[src/rtl/time_display.sv]
// time_display
// Converts the 15-bit countdown (hundredths of a second) to five BCD digits
// with a multi-cycle shift-add-3 engine, then scans them onto a multiplexed
// active-low 5-digit 7-segment display (format SSS.hh).
//
// Optional feature macro: TIME_DISPLAY_BLANK_EN (leading-zero blanking of
// digits 4 and 3). Undefined: all five digits always shown.
//
// Ports
//   clk      in   system clock, rising edge
//   reset_n  in   asynchronous active-low reset
//   time_in  in   remaining time in hundredths (0..32767)
//   seg      out  segments {g,f,e,d,c,b,a}, active-low, registered
//   dp       out  decimal point, active-low, registered
//   an       out  digit enables, one-hot-low, bit 0 = hundredths digit
//   busy     out  high while a conversion is in progress
//
// Converter FSM
//   state    | meaning
//   ST_IDLE  | waiting for time_in to differ from last captured value
//   ST_SHIFT | one add-3/shift iteration per cycle, 15 total
//   ST_DONE  | copy finished BCD into the display register
module time_display #(
   parameter int SCAN_DIV = 50000
) (
   input  logic        clk,
   input  logic        reset_n,
   input  logic [14:0] time_in,
   output logic [6:0]  seg,
   output logic        dp,
   output logic [4:0]  an,
   output logic        busy
);

   localparam int PW = (SCAN_DIV > 1) ? $clog2(SCAN_DIV) : 1;
   localparam logic [PW-1:0] PSC_TC = PW'(SCAN_DIV - 1);

   typedef enum logic [1:0] {ST_IDLE, ST_SHIFT, ST_DONE} state_t;

   state_t        state_q, state_d;
   logic [14:0]   last_val_q, last_val_d;
   logic [19:0]   digits_q, digits_d;
   logic [19:0]   bcd_q, bcd_d;
   logic [14:0]   bin_q, bin_d;
   logic [3:0]    count_q, count_d;
   logic [19:0]   bcd_adj;

   logic [PW-1:0] psc_q, psc_d;
   logic [2:0]    idx_q, idx_d;
   logic [6:0]    seg_q, seg_d;
   logic          dp_q, dp_d;
   logic [4:0]    an_q, an_d;
   logic [3:0]    nib;

   always_comb begin
      bcd_adj = bcd_q;
      for (int i = 0; i < 5; i++) begin
         if (bcd_q[4*i +: 4] >= 4'd5) begin
            bcd_adj[4*i +: 4] = bcd_q[4*i +: 4] + 4'd3;
         end
      end
   end

   always_comb begin
      state_d    = state_q;
      last_val_d = last_val_q;
      digits_d   = digits_q;
      bcd_d      = bcd_q;
      bin_d      = bin_q;
      count_d    = count_q;
      case (state_q)
         ST_IDLE: begin
            if (time_in != last_val_q) begin
               bin_d      = time_in;
               bcd_d      = '0;
               last_val_d = time_in;
               count_d    = '0;
               state_d    = ST_SHIFT;
            end
         end
         ST_SHIFT: begin
            {bcd_d, bin_d} = {bcd_adj, bin_q} << 1;
            count_d        = count_q + 4'd1;
            if (count_q == 4'd14) begin
               state_d = ST_DONE;
            end
         end
         ST_DONE: begin
            digits_d = bcd_q;
            state_d  = ST_IDLE;
         end
         default: state_d = ST_IDLE;
      endcase
   end

   assign busy = (state_q != ST_IDLE);

   always_comb begin
      psc_d = psc_q + 1'b1;
      idx_d = idx_q;
      if (psc_q == PSC_TC) begin
         psc_d = '0;
         idx_d = (idx_q == 3'd4) ? 3'd0 : idx_q + 3'd1;
      end
   end

   always_comb begin
      case (idx_q)
         3'd0:    nib = digits_q[3:0];
         3'd1:    nib = digits_q[7:4];
         3'd2:    nib = digits_q[11:8];
         3'd3:    nib = digits_q[15:12];
         default: nib = digits_q[19:16];
      endcase
      case (nib)
         4'd0:    seg_d = 7'h40;
         4'd1:    seg_d = 7'h79;
         4'd2:    seg_d = 7'h24;
         4'd3:    seg_d = 7'h30;
         4'd4:    seg_d = 7'h19;
         4'd5:    seg_d = 7'h12;
         4'd6:    seg_d = 7'h02;
         4'd7:    seg_d = 7'h78;
         4'd8:    seg_d = 7'h00;
         4'd9:    seg_d = 7'h10;
         default: seg_d = 7'h7F;
      endcase
`ifdef TIME_DISPLAY_BLANK_EN
      if ((idx_q == 3'd4) && (digits_q[19:16] == 4'd0)) seg_d = 7'h7F;
      if ((idx_q == 3'd3) && (digits_q[19:12] == 8'd0)) seg_d = 7'h7F;
`endif
      an_d = ~(5'b00001 << idx_q);
      dp_d = (idx_q != 3'd2);
   end

   always_ff @(posedge clk or negedge reset_n) begin
      if (!reset_n) begin
         state_q    <= ST_IDLE;
         last_val_q <= '0;
         digits_q   <= '0;
         bcd_q      <= '0;
         bin_q      <= '0;
         count_q    <= '0;
         psc_q      <= '0;
         idx_q      <= '0;
         seg_q      <= 7'h7F;
         dp_q       <= 1'b1;
         an_q       <= 5'h1F;
      end else begin
         state_q    <= state_d;
         last_val_q <= last_val_d;
         digits_q   <= digits_d;
         bcd_q      <= bcd_d;
         bin_q      <= bin_d;
         count_q    <= count_d;
         psc_q      <= psc_d;
         idx_q      <= idx_d;
         seg_q      <= seg_d;
         dp_q       <= dp_d;
         an_q       <= an_d;
      end
   end

   assign seg = seg_q;
   assign dp  = dp_q;
   assign an  = an_q;

endmodule
[config.mk]
export PLATFORM = ihp-sg13g2
export DESIGN_NAME = time_display
export DESIGN_NICKNAME = d
export VERILOG_FILES = /design/src/rtl/time_display.sv
export SDC_FILE = /design/constraint.sdc
export NUM_CORES = 1
export LEC_CHECK = 0
export BUFFER_PORTS_ARGS = -buffer_cell sg13g2_buf_2
export CAP_MARGIN = 0
export CORE_MARGIN = 24
export CORE_UTILIZATION = 45
export CTS_BUF_LIST = sg13g2_buf_4 sg13g2_buf_8
export CTS_CLUSTER_DIAMETER = 50
export DETAILED_ROUTE_END_ITERATION = 8
export SYNTH_ARGS = -nofsm -noshare
export SYNTH_HDL_FRONTEND = slang
export SYNTH_SLANG_ARGS = --single-unit
[constraint.sdc]
create_clock -name clk -period 2.9 [get_ports clk]
set_input_delay 0.58 -clock clk [delete_from_list [all_inputs] [get_ports clk]]
set_output_delay 0.58 -clock clk [all_outputs]
set_load 0.05 [all_outputs]
==> results of run 1 <==
## registers in the layout, summed over array words and instances, names as in the netlist
register and count:
bcd_q 20, digits_q 20, psc_q 16, bin_q 15, last_val_q 15, seg 7, an 5, count_q 4
idx_q 3, state_q 2
## synthesized netlist by cell type, types with 5 or more instances
cell type  number
dfrbpq_1      107
mux2_1         66
nor2_1         40
inv_1          32
nand2_1        32
o21ai_1        29
and2_1         21
xor2_1         21
a21o_1         15
xnor2_1        15
buf_1          11
nor3_1         10
a21oi_1         9
a221oi_1        8
nand3_1         8
a22oi_1         7
nand4_1         7
buf_4           6
nand2b_1        6
nor4_2          5
## worst reg2reg max path, stage delays in order, from the launching register on
cell and delay, ns:
dfrbpq_1 0.24, nor2b_1 0.39, buf_1 0.24, buf_1 0.24, mux2_1 0.23, mux2_1 0.12
## layout make-up
cell class	instances	area, µm²
fill	1137	10100
inverter	32	174
clock inverter	5	27.2
sequential	107	5240
clock buffer	17	401
multi-input combinational	317	3770
timing repair buffer	66	533
## cells in the final DEF, fill, tap and decap left out
cell type,Yosys,final
nand2b_1,6,6
nor4_1,3,3
nor2b_2,1,1
nand2_1,32,32
nor2_1,40,40
nor2b_1,4,4
and3_1,3,3
nor3_2,1,1
nand4_1,7,7
nor3_1,10,10
inv_1,32,37
nor2_2,1,1
a22oi_1,7,7
xor2_1,21,21
nand2b_2,1,1
buf_1,11,36
buf_8,3,17
mux2_1,66,66
nand2_2,3,3
buf_2,3,30
dfrbpq_1,107,107
a221oi_1,8,8
and2_1,21,21
nor4_2,5,5
a21o_1,15,15
nand3_1,8,8
and4_1,1,1
o21ai_1,29,29
xnor2_1,15,15
a21oi_1,9,9
## routing by layer
metal / GRT usage / wire [µm] / up-vias
Metal1: - / - / 1844
Metal2: 0.129 / 7390 / 1518
Metal3: 0.0836 / 6200 / 22
Metal4: 0 / 91 / 0
Metal5: 0 / 0 / -
## cells by family after synthesis
logic type                synth area share
muxes                                0.126
and+or+nand+nor                      0.139
buffers and inverters               0.0510
xor gates and xnor gates            0.0550
DFF                                  0.552
AOI/OAI and AO/OA                   0.0766
## power groups by stage
stage	sequential, µW	clock, µW	combinational, µW
after global placement	2940	0	1210
final	2930	777	1230
after detailed placement	2950	0	1240
after CTS	2930	796	1240
after floorplan	2860	0	1070
after global routing	2970	848	1370
## path summary, 6_finish.rpt
| kind | start | slack (ns) | cells past startpoint | to |
|---|---|---|---|---|
| max | time_in[10] | 1.24 | 7 | last_val_q[0] |
| min | idx_q[2] | 0.29 | 1 | an[1] |
| max reg2reg | state_q[0] | 1.34 | 5 | bin_q[9] |
| min reg2reg | idx_q[2] | 0.29 | 1 | an[1] |
| max in group asynchronous | reset_n | 1.57 | 4 | psc_q[6] |
| min in group asynchronous | reset_n | 0.59 | 1 | bin_q[9] |
## per-stage QoR
stage                     hold WS (ns)  worst slack (ns)  power, µW
after floorplan                  0.262              1.33       3930
after detailed placement         0.284             0.985       4190
after global placement           0.277              1.03       4150
after CTS                        0.296              1.25       4970
final                            0.290              1.24       4940
after global routing             0.315              1.14       5190
==> flow_summary_export.csv, run 1 <==
group,metric,value,unit
critical_path,critical_path_buf_inv_count,2,
global_route,antenna_found_initial,0,
clocking,cts.repair.resized,0,
cells_and_area,fin_cells,544,
sta,worst_pin_slew,0.442,ns
detailed_routing,drc,0,
floorplanning,dieWidth,193,µm
critical_path,crit_family,"simple AND/OR/NAND/NOR gates",
floorplanning,dieArea,37400,µm²
sta,drv_fanout,1,
sta,tns,0,ns
clocking,clockBufferDepth,2,
synthesis,synth-seq-cells,107,
power,p_int,3760,µW
critical_path,cp-start-kind,"input port",
power,ir_worst_vdd,0.0109,V
clocking,cts.sinks,107,
synthesis,ys_seq_area_frac,0.552,
detailed_routing,drt-pass1-iter-count,4,
placement,hpwl,10500,µm
status,status,"complete, but fails checks",
floorplanning,dieHeight,193,µm
critical_path,critPathCaptureType,"register",
run,cap_violations,0,
floorplanning,rows,37,
floorplanning,tap_cells,0,
critical_path,worst-setup-path-type,"in -> reg",
clocking,cts_hold_buf,0,
sta,skew,0.00500,ns
detailed_routing,routedWlPerCell,25.2,µm
power,clkPwrFrac,0.157,
cells_and_area,drive_above_1_share,0.108,
placement,dpl.cell_count,522,
synthesis,netlist_instances,480,
critical_path,cp.arrival,1.78,ns
detailed_routing,wl,13700,µm
clocking,clkTransAtPathRegs,0.03,ns
synthesis,synth_top_area_share,0.552,
synthesis,ys_types,32,
power,power_switching,1180,µW
sta,period_minus_slack,1.66,ns
clocking,worstSkewPairLatency,0.23,ns
power,power-per-cell-area,486,nW/µm²
synthesis,syn_avg_cell_area,19.8,µm²
synthesis,synthFlopType,"dfrbpq_1",
global_route,grt_use_total,0.0520,
critical_path,cp_cell_sequence,"buf_2 -> xor2_1 -> nor4_2 -> nand4_1 -> nand2_2 -> buf_1 -> mux2_1",
sta,setup_viol_count_final,0,
sta,rsz0062_at_grt,"false",
critical_path,crit_path_max_fanout,6,
cells_and_area,postLayoutCellArea,10100,µm²
placement,placed_area,9720,µm²
floorplanning,initial_core_util,0.468,
status,violations,"max-fanout violations",
cells_and_area,n_antenna_cell,0,
synthesis,yosys_warnings,1,
detailed_routing,ant_nets,0,
synthesis,syn_area,9500,µm²
sta,hold_viol_final,0,
global_route,grt_overflow,0,
critical_path,slowest_delay,0.26,ns
synthesis,synth_nets,497,
detailed_routing,viasPerCell,6.22,
global_route,first_global_vias,3591,
min_path,min_path_type,"reg -> reg",
clocking,postCtsSetupRepairBufs,0,
detailed_routing,vias,3384,
synthesis,synth_area_leaders,"dfrbpq_1 55%, mux2_1 13%, xor2_1 3.2%",
synthesis,yosysTopAreaCell,"dfrbpq_1",
cells_and_area,area_delta_synth_final,6.86,%
clocking,htreeDepth,4,
clocking,cts_root_buf,"buf_8",
global_route,grt_pass1_wl,22300,µm
global_route,grt_max_degree,17,
detailed_routing,drt_iter0_drc,108,
cells_and_area,final_core_util,0.501,
sta,max_freq,601,MHz
sta,maxSlewHeadroom,0.824,
floorplanning,ios,31,
power,p_leak,0.687,µW
critical_path,worst_ep_required_time,3.02,ns
power,power_frac_comb,0.250,
cells_and_area,layout.nets,558,
power,pwr-share-seq,0.593,
placement,place.gp.congestion,0.471,
clocking,cts_buffers,17,
critical_path,cpMaxStageDelayCell,"nand4_1",
clocking,cts_tree,"done",
sta,finalCritPeriodShare,0.574,
floorplanning,core_area,20300,µm²
power,p_sw_frac,0.239,
sta,drv_slew,0,
placement,io_buffers,30,
No activity file was read; power rests on OpenSTA's default activity.
==> run 2, diff against run 1 <==
Settings changed: PLACE_DENSITY set to 0.66.
Clock period 2.9 ns to 1.4 ns, I/O delays scaled along.
==> run 2 against run 1 <==
Effect of this change:
- the flow still finishes with violations (max-fanout violations)
- wire length up 1.3%
- cell count increased by 2.8%
- sequential cell count stayed put
- setup slack got worse by 1.1 ns
==> flow_summary_export.csv, run 2 (synthesis gave the netlist of run 1 again) <==
group,metric,value,unit
critical_path,cp.arrival,1.39,ns
sta,rsz0062_at_grt,"false",
floorplanning,core_area,20300,µm²
cells_and_area,drive_above_1_share,0.131,
placement,place.gp.congestion,0.471,
placement,hpwl,10700,µm
clocking,htreeDepth,4,
power,pwr-share-seq,0.586,
clocking,clkTransAtPathRegs,0.03,ns
sta,skew,0.00644,ns
detailed_routing,drt-pass1-iter-count,4,
detailed_routing,drc,0,
cells_and_area,n_antenna_cell,0,
cells_and_area,final_common_cell,"dfrbpq_1",
cells_and_area,area_delta_synth_final,9.00,%
clocking,clockBufferDepth,2,
sta,fin_ws,0.103,ns
sta,finalCritPeriodShare,0.926,
status,status,"complete, but fails checks",
power,p_sw_frac,0.240,
clocking,cts_root_buf,"buf_8",
placement,dpl.cell_count,536,
detailed_routing,ant_nets,0,
power,p_leak,0.678,µW
critical_path,worst_ep_required_time,1.50,ns
critical_path,reg2reg_to,"seg[0]",
critical_path,cp-start-kind,"register",
cells_and_area,final_core_util,0.511,
power,ir_worst_vdd,0.0121,V
floorplanning,rows,37,
cells_and_area,postLayoutCellArea,10400,µm²
detailed_routing,viasPerCell,6.28,
cells_and_area,fillers,1137,
floorplanning,tap_cells,0,
critical_path,worstReg2RegStart,"idx_q[0]",
min_path,hold_depth,3,
critical_path,crit_path_max_fanout,5,
floorplanning,dieWidth,193,µm
critical_path,worst-setup-path-type,"reg -> reg",
clocking,cts.sinks,107,
sta,max_freq,771,MHz
sta,drv_fanout,1,
detailed_routing,routedWlPerCell,24.8,µm
detailed_routing,vias,3513,
cells_and_area,final_cell_mix,"107 x dfrbpq_1, 66 x mux2_1, 40 x nor2_1, 38 x buf_2",
placement,place_worst_setup_slack,-0.0141,ns
min_path,min_path_type,"in -> reg",
clocking,cts_buffers,17,
cells_and_area,largestRegisters,"bcd_q (20), digits_q (20), psc_q (16)",
power,p_int,7860,µW
sta,drv_slew,0,
clocking,worstSkewPairLatency,0.23,ns
power,power_frac_comb,0.258,
critical_path,reg2reg_slack,0.10,ns
power,power_switching,2490,µW
clocking,cts_tree,"done",
cells_and_area,fin_cells,559,
critical_path,critPathCaptureType,"register",
floorplanning,initial_core_util,0.468,
run,cap_violations,0,
status,violations,"max-fanout violations",
critical_path,reg2regPathDepth,6,
global_route,antenna_found_initial,0,
sta,hold_viol_final,0,
floorplanning,dieHeight,193,µm
sta,setup_viol_count_final,0,
sta,period_minus_slack,1.30,ns
global_route,first_global_vias,3658,
min_path,worst_hold_path.endpoint,"bin_q[0]",
placement,io_buffers,30,
global_route,grt_max_degree,17,
power,total_power,10300,µW
floorplanning,ios,31,
min_path,hp-start,"time_in[0]",
cells_and_area,layout.nets,573,
detailed_routing,wl,13900,µm
sta,maxSlewHeadroom,0.883,
floorplanning,dieArea,37400,µm²
power,power-per-cell-area,999,nW/µm²
sta,worst_pin_slew,0.292,ns
global_route,grt_use_total,0.0524,
clocking,cts_hold_buf,0,
global_route,grt_pass1_wl,22800,µm
placement,placed_area,9920,µm²
global_route,grt_overflow,0,
power,clkPwrFrac,0.156,
detailed_routing,drt_iter0_drc,138,
==> run 2: final cells by class <==
cell class	count	area, µm²	area share
Clock inverter	5	27.2	0.00263
Sequential cell	107	5240	0.506
Multi-Input combinational cell	317	3770	0.364
Timing Repair Buffer	81	737	0.0712
Inverter	32	174	0.0168
Clock buffer	17	401	0.0387
==> run 2: worst max path at each step <==
| stage | start | end | slack [ns] | cells after the start |
|---|---|---|---|---|
| floorplan | time_in[10] | last_val_q[10] | 0.13 | 7 |
| global placement | time_in[1] | bin_q[4] | 0.04 | 7 |
| detailed placement | time_in[1] | bin_q[1] | -0.01 | 7 |
| CTS | idx_q[0] | seg[0] | 0.06 | 6 |
| global route | idx_q[0] | seg[3] | 0.0004 | 6 |
| finish | idx_q[0] | seg[0] | 0.10 | 6 |
==> run 2: power by group through the flow <==
stage | combinational [µW] | sequential [µW] | clock, µW
after floorplan | 2220 | 5910 | 0
after global placement | 2580 | 6080 | 0
after detailed placement | 2670 | 6110 | 0
after CTS | 2670 | 6070 | 1650
after global routing | 2940 | 6160 | 1740
final | 2670 | 6060 | 1610
==> run 2: routing by layer <==
layer	up-vias	track usage	routed length (µm)
Metal5	-	0	0
Metal4	0	0.000481	262
Metal3	69	0.0816	6090
Metal2	1571	0.133	7520
Metal1	1873	-	-
==> run 2: through the flow <==
stage / TNS [ns] / hold WS, ns
floorplan: 0 / 0.262
global placement: 0 / 0.276
detailed placement: -0.0207 / 0.279
CTS: 0 / 0.240
global route: 0 / 0.240
finish: 0 / 0.254
==> run 2: worst max-delay path, cell delays in order (launching register included) <==
cell and delay [ns]:
dfrbpq_1 0.25, mux2_1 0.20, a221oi_1 0.20, nand2_1 0.13, buf_1 0.12, nor4_2 0.19, a221oi_1 0.07
==> run 2: timing repair <==
action | in CTS | in global routing
resized for setup | 0 | 0
hold endpoints to repair | 0 | 0
setup buffers | 0 | 1
endpoints found under the setup margin | 0 | 2
==> run 3, diff against run 2 <==
Settings changed: REMOVE_ABC_BUFFERS set to 1.
==> run 3 against run 2 <==
Effect of this change:
- sequential power hardly changed
- sequential share of layout area about the same
- fmax grew 0.64%
- first-iteration DRC count rose by 41%
- utilization about the same
- power down 0.17%
- die area stayed put
- clock skew shrank 0.0015 ns
- the flow still finishes with violations (max-fanout violations)
- hold slack lost 0.011 ns
- via count barely moved
- sequential cell count did not move
==> flow_summary_export.csv, run 3 (synthesis gave the netlist of run 1 again) <==
group,metric,value,unit
status,status,"complete, but fails checks",
status,violations,"max-fanout violations",
critical_path,slowest_delay,0.23,ns
floorplanning,dieHeight,193,µm
detailed_routing,drt_iter0_drc,194,
floorplanning,ios,31,
power,ir_worst_vdd,0.0152,V
cells_and_area,drive_above_1_share,0.133,
clocking,cts_tree,"done",
detailed_routing,ant_nets,0,
detailed_routing,vias,3512,
critical_path,cp.arrival,1.37,ns
min_path,worst_hold_path.endpoint,"bin_q[0]",
global_route,first_global_vias,3710,
cells_and_area,area_delta_synth_final,8.96,%
critical_path,crit_path_max_fanout,8,
critical_path,cp-start-kind,"register",
detailed_routing,wl_metal2,7260,µm
cells_and_area,fin_cells,562,
global_route,grt_max_degree,17,
sta,max_freq,776,MHz
global_route,antenna_found_initial,0,
global_route,grt_overflow,0,
clocking,cts_hold_buf,0,
critical_path,critPathCaptureType,"register",
sta,hold_viol_final,0,
critical_path,worst-setup-path-type,"reg -> reg",
critical_path,critical_path_buf_inv_count,2,
cells_and_area,final_common_cell,"dfrbpq_1",
global_route,grt_use_total,0.0533,
placement,io_buffers,30,
cells_and_area,postLayoutCellArea,10300,µm²
critical_path,cpMaxStageDelayCell,"dfrbpq_1",
critical_path,worst_ep_required_time,1.48,ns
global_route,grt_pass1_wl,23100,µm
detailed_routing,drc,0,
min_path,hold_depth,3,
clocking,clockBufferDepth,2,
sta,period_minus_slack,1.29,ns
power,p_sw_frac,0.239,
floorplanning,core_area,20300,µm²
cells_and_area,final_cell_mix,"107 x dfrbpq_1, 66 x mux2_1, 41 x buf_2, 40 x nor2_1, 39 x buf_1",
critical_path,cp_cell_sequence,"buf_1 -> and2_1 -> a221oi_1 -> buf_2 -> and2_1 -> nand2b_2 -> a221oi_1",
detailed_routing,wl,14000,µm
sta,worst_pin_slew,0.287,ns
sta,rsz0062_at_grt,"true",
cells_and_area,largestRegisters,"bcd_q (20), digits_q (20), psc_q (16)",
run,cap_violations,0,
sta,tns,0,ns
sta,setup_viol_count_final,0,
critical_path,reg2regPathDepth,7,
floorplanning,dieArea,37400,µm²
placement,dpl.cell_count,539,
floorplanning,initial_core_util,0.468,
placement,placed_area,9910,µm²
cells_and_area,final_core_util,0.510,
critical_path,worstReg2RegStart,"idx_q[0]",
clocking,worstSkewPairLatency,0.23,ns
floorplanning,dieWidth,193,µm
critical_path,crit_family,"simple AND/OR/NAND/NOR gates",
cells_and_area,fillers,1104,
power,power_frac_comb,0.256,
detailed_routing,routedWlPerCell,25.0,µm
detailed_routing,route.metal4.wl,342,µm
sta,skew,0.00498,ns
sta,finalCritPeriodShare,0.920,
power,clkPwrFrac,0.156,
critical_path,reg2reg_slack,0.11,ns
floorplanning,tap_cells,0,
power,power-per-cell-area,998,nW/µm²
min_path,min_path_type,"in -> reg",
power,p_int,7860,µW
power,power_switching,2470,µW
critical_path,reg2reg_to,"seg[0]",
placement,hpwl,10600,µm
sta,drv_slew,0,
power,p_leak,0.684,µW
detailed_routing,metal3WireLength,6390,µm
clocking,cts_buffers,17,
floorplanning,rows,37,
cells_and_area,n_antenna_cell,0,
clocking,cts.sinks,107,
clocking,cts_root_buf,"buf_8",
cells_and_area,layout.nets,576,
power,pwr-share-seq,0.588,
sta,maxSlewHeadroom,0.886,
detailed_routing,viasPerCell,6.25,
clocking,clkTransAtPathRegs,0.03,ns
detailed_routing,drt-pass1-iter-count,4,
sta,drv_fanout,1,
placement,place.gp.congestion,0.477,
clocking,htreeDepth,4,
min_path,hp-start,"time_in[0]",
-- run 3: changes by cell type in the layout (fill, tap and decap cells not counted) --
cell	previous run	this run
and2_1	21	20
buf_1	37	39
buf_2	38	41
buf_8	21	19
and2_2	0	1
-- run 3: through the flow --
stage          total power (µW)  setup slack (ns)  hold WS [ns]
2_1_floorplan              7980           -0.0197         0.262
3_3_place_gp               8680            0.0305         0.284
3_5_place_dp               8770           -0.0210         0.284
4_1_cts                   10400            0.0643         0.229
5_1_grt                   10900           -0.0121         0.241
6_report                  10300             0.112         0.243
-- run 3: worst reg2reg max path, stage delays in order (launching register included) --
cell	delay, ns
dfrbpq_1	0.23
buf_1	0.17
and2_1	0.10
a221oi_1	0.13
buf_2	0.13
and2_1	0.14
nand2b_2	0.10
a221oi_1	0.15
-- run 3: area by class of cell --
type,count,area [µm²],area share
clock inverters,5,27.2,0.00263
multi-input cells,317,3770,0.365
inverters,32,174,0.0168
flip-flops and latches,107,5240,0.506
clock buffers,17,401,0.0387
repair buffers,84,731,0.0707
-- run 3: worst max-delay path by stage --
stage | start | to | slack, ns | cells after the start
finish | idx_q[0] | seg[0] | 0.11 | 7
floorplan | state_q[0] | count_q[3] | -0.02 | 4
CTS | idx_q[0] | seg[0] | 0.06 | 6
global route | idx_q[0] | seg[3] | -0.01 | 6
detailed placement | time_in[11] | bin_q[10] | -0.02 | 7
global placement | time_in[11] | bin_q[7] | 0.03 | 7
-- run 3: routing by layer --
metal | global-route usage | part of all wire | vias up
Metal1 | - | - | 1873
Metal2 | 0.129 | 0.52 | 1577
Metal3 | 0.0885 | 0.46 | 59
Metal4 | 0.000241 | 0.024 | 3
Metal5 | 0 | 0.0024 | -
-- run 3: power groups by stage --
| stage | clock (µW) | sequential (µW) | combinational, µW |
|---|---|---|---|
| 2_1_floorplan | 0 | 5930 | 2050 |
| 3_3_place_gp | 0 | 6100 | 2580 |
| 3_5_place_dp | 0 | 6120 | 2650 |
| 4_1_cts | 1660 | 6080 | 2660 |
| 5_1_grt | 1750 | 6170 | 2930 |
| 6_report | 1610 | 6070 | 2640 |
-- run 3: timing repair --
action	CTS	global route
gates resized for setup	0	1
setup buffers	0	1
endpoints found under the setup margin	0	3
hold endpoints to repair	0	0
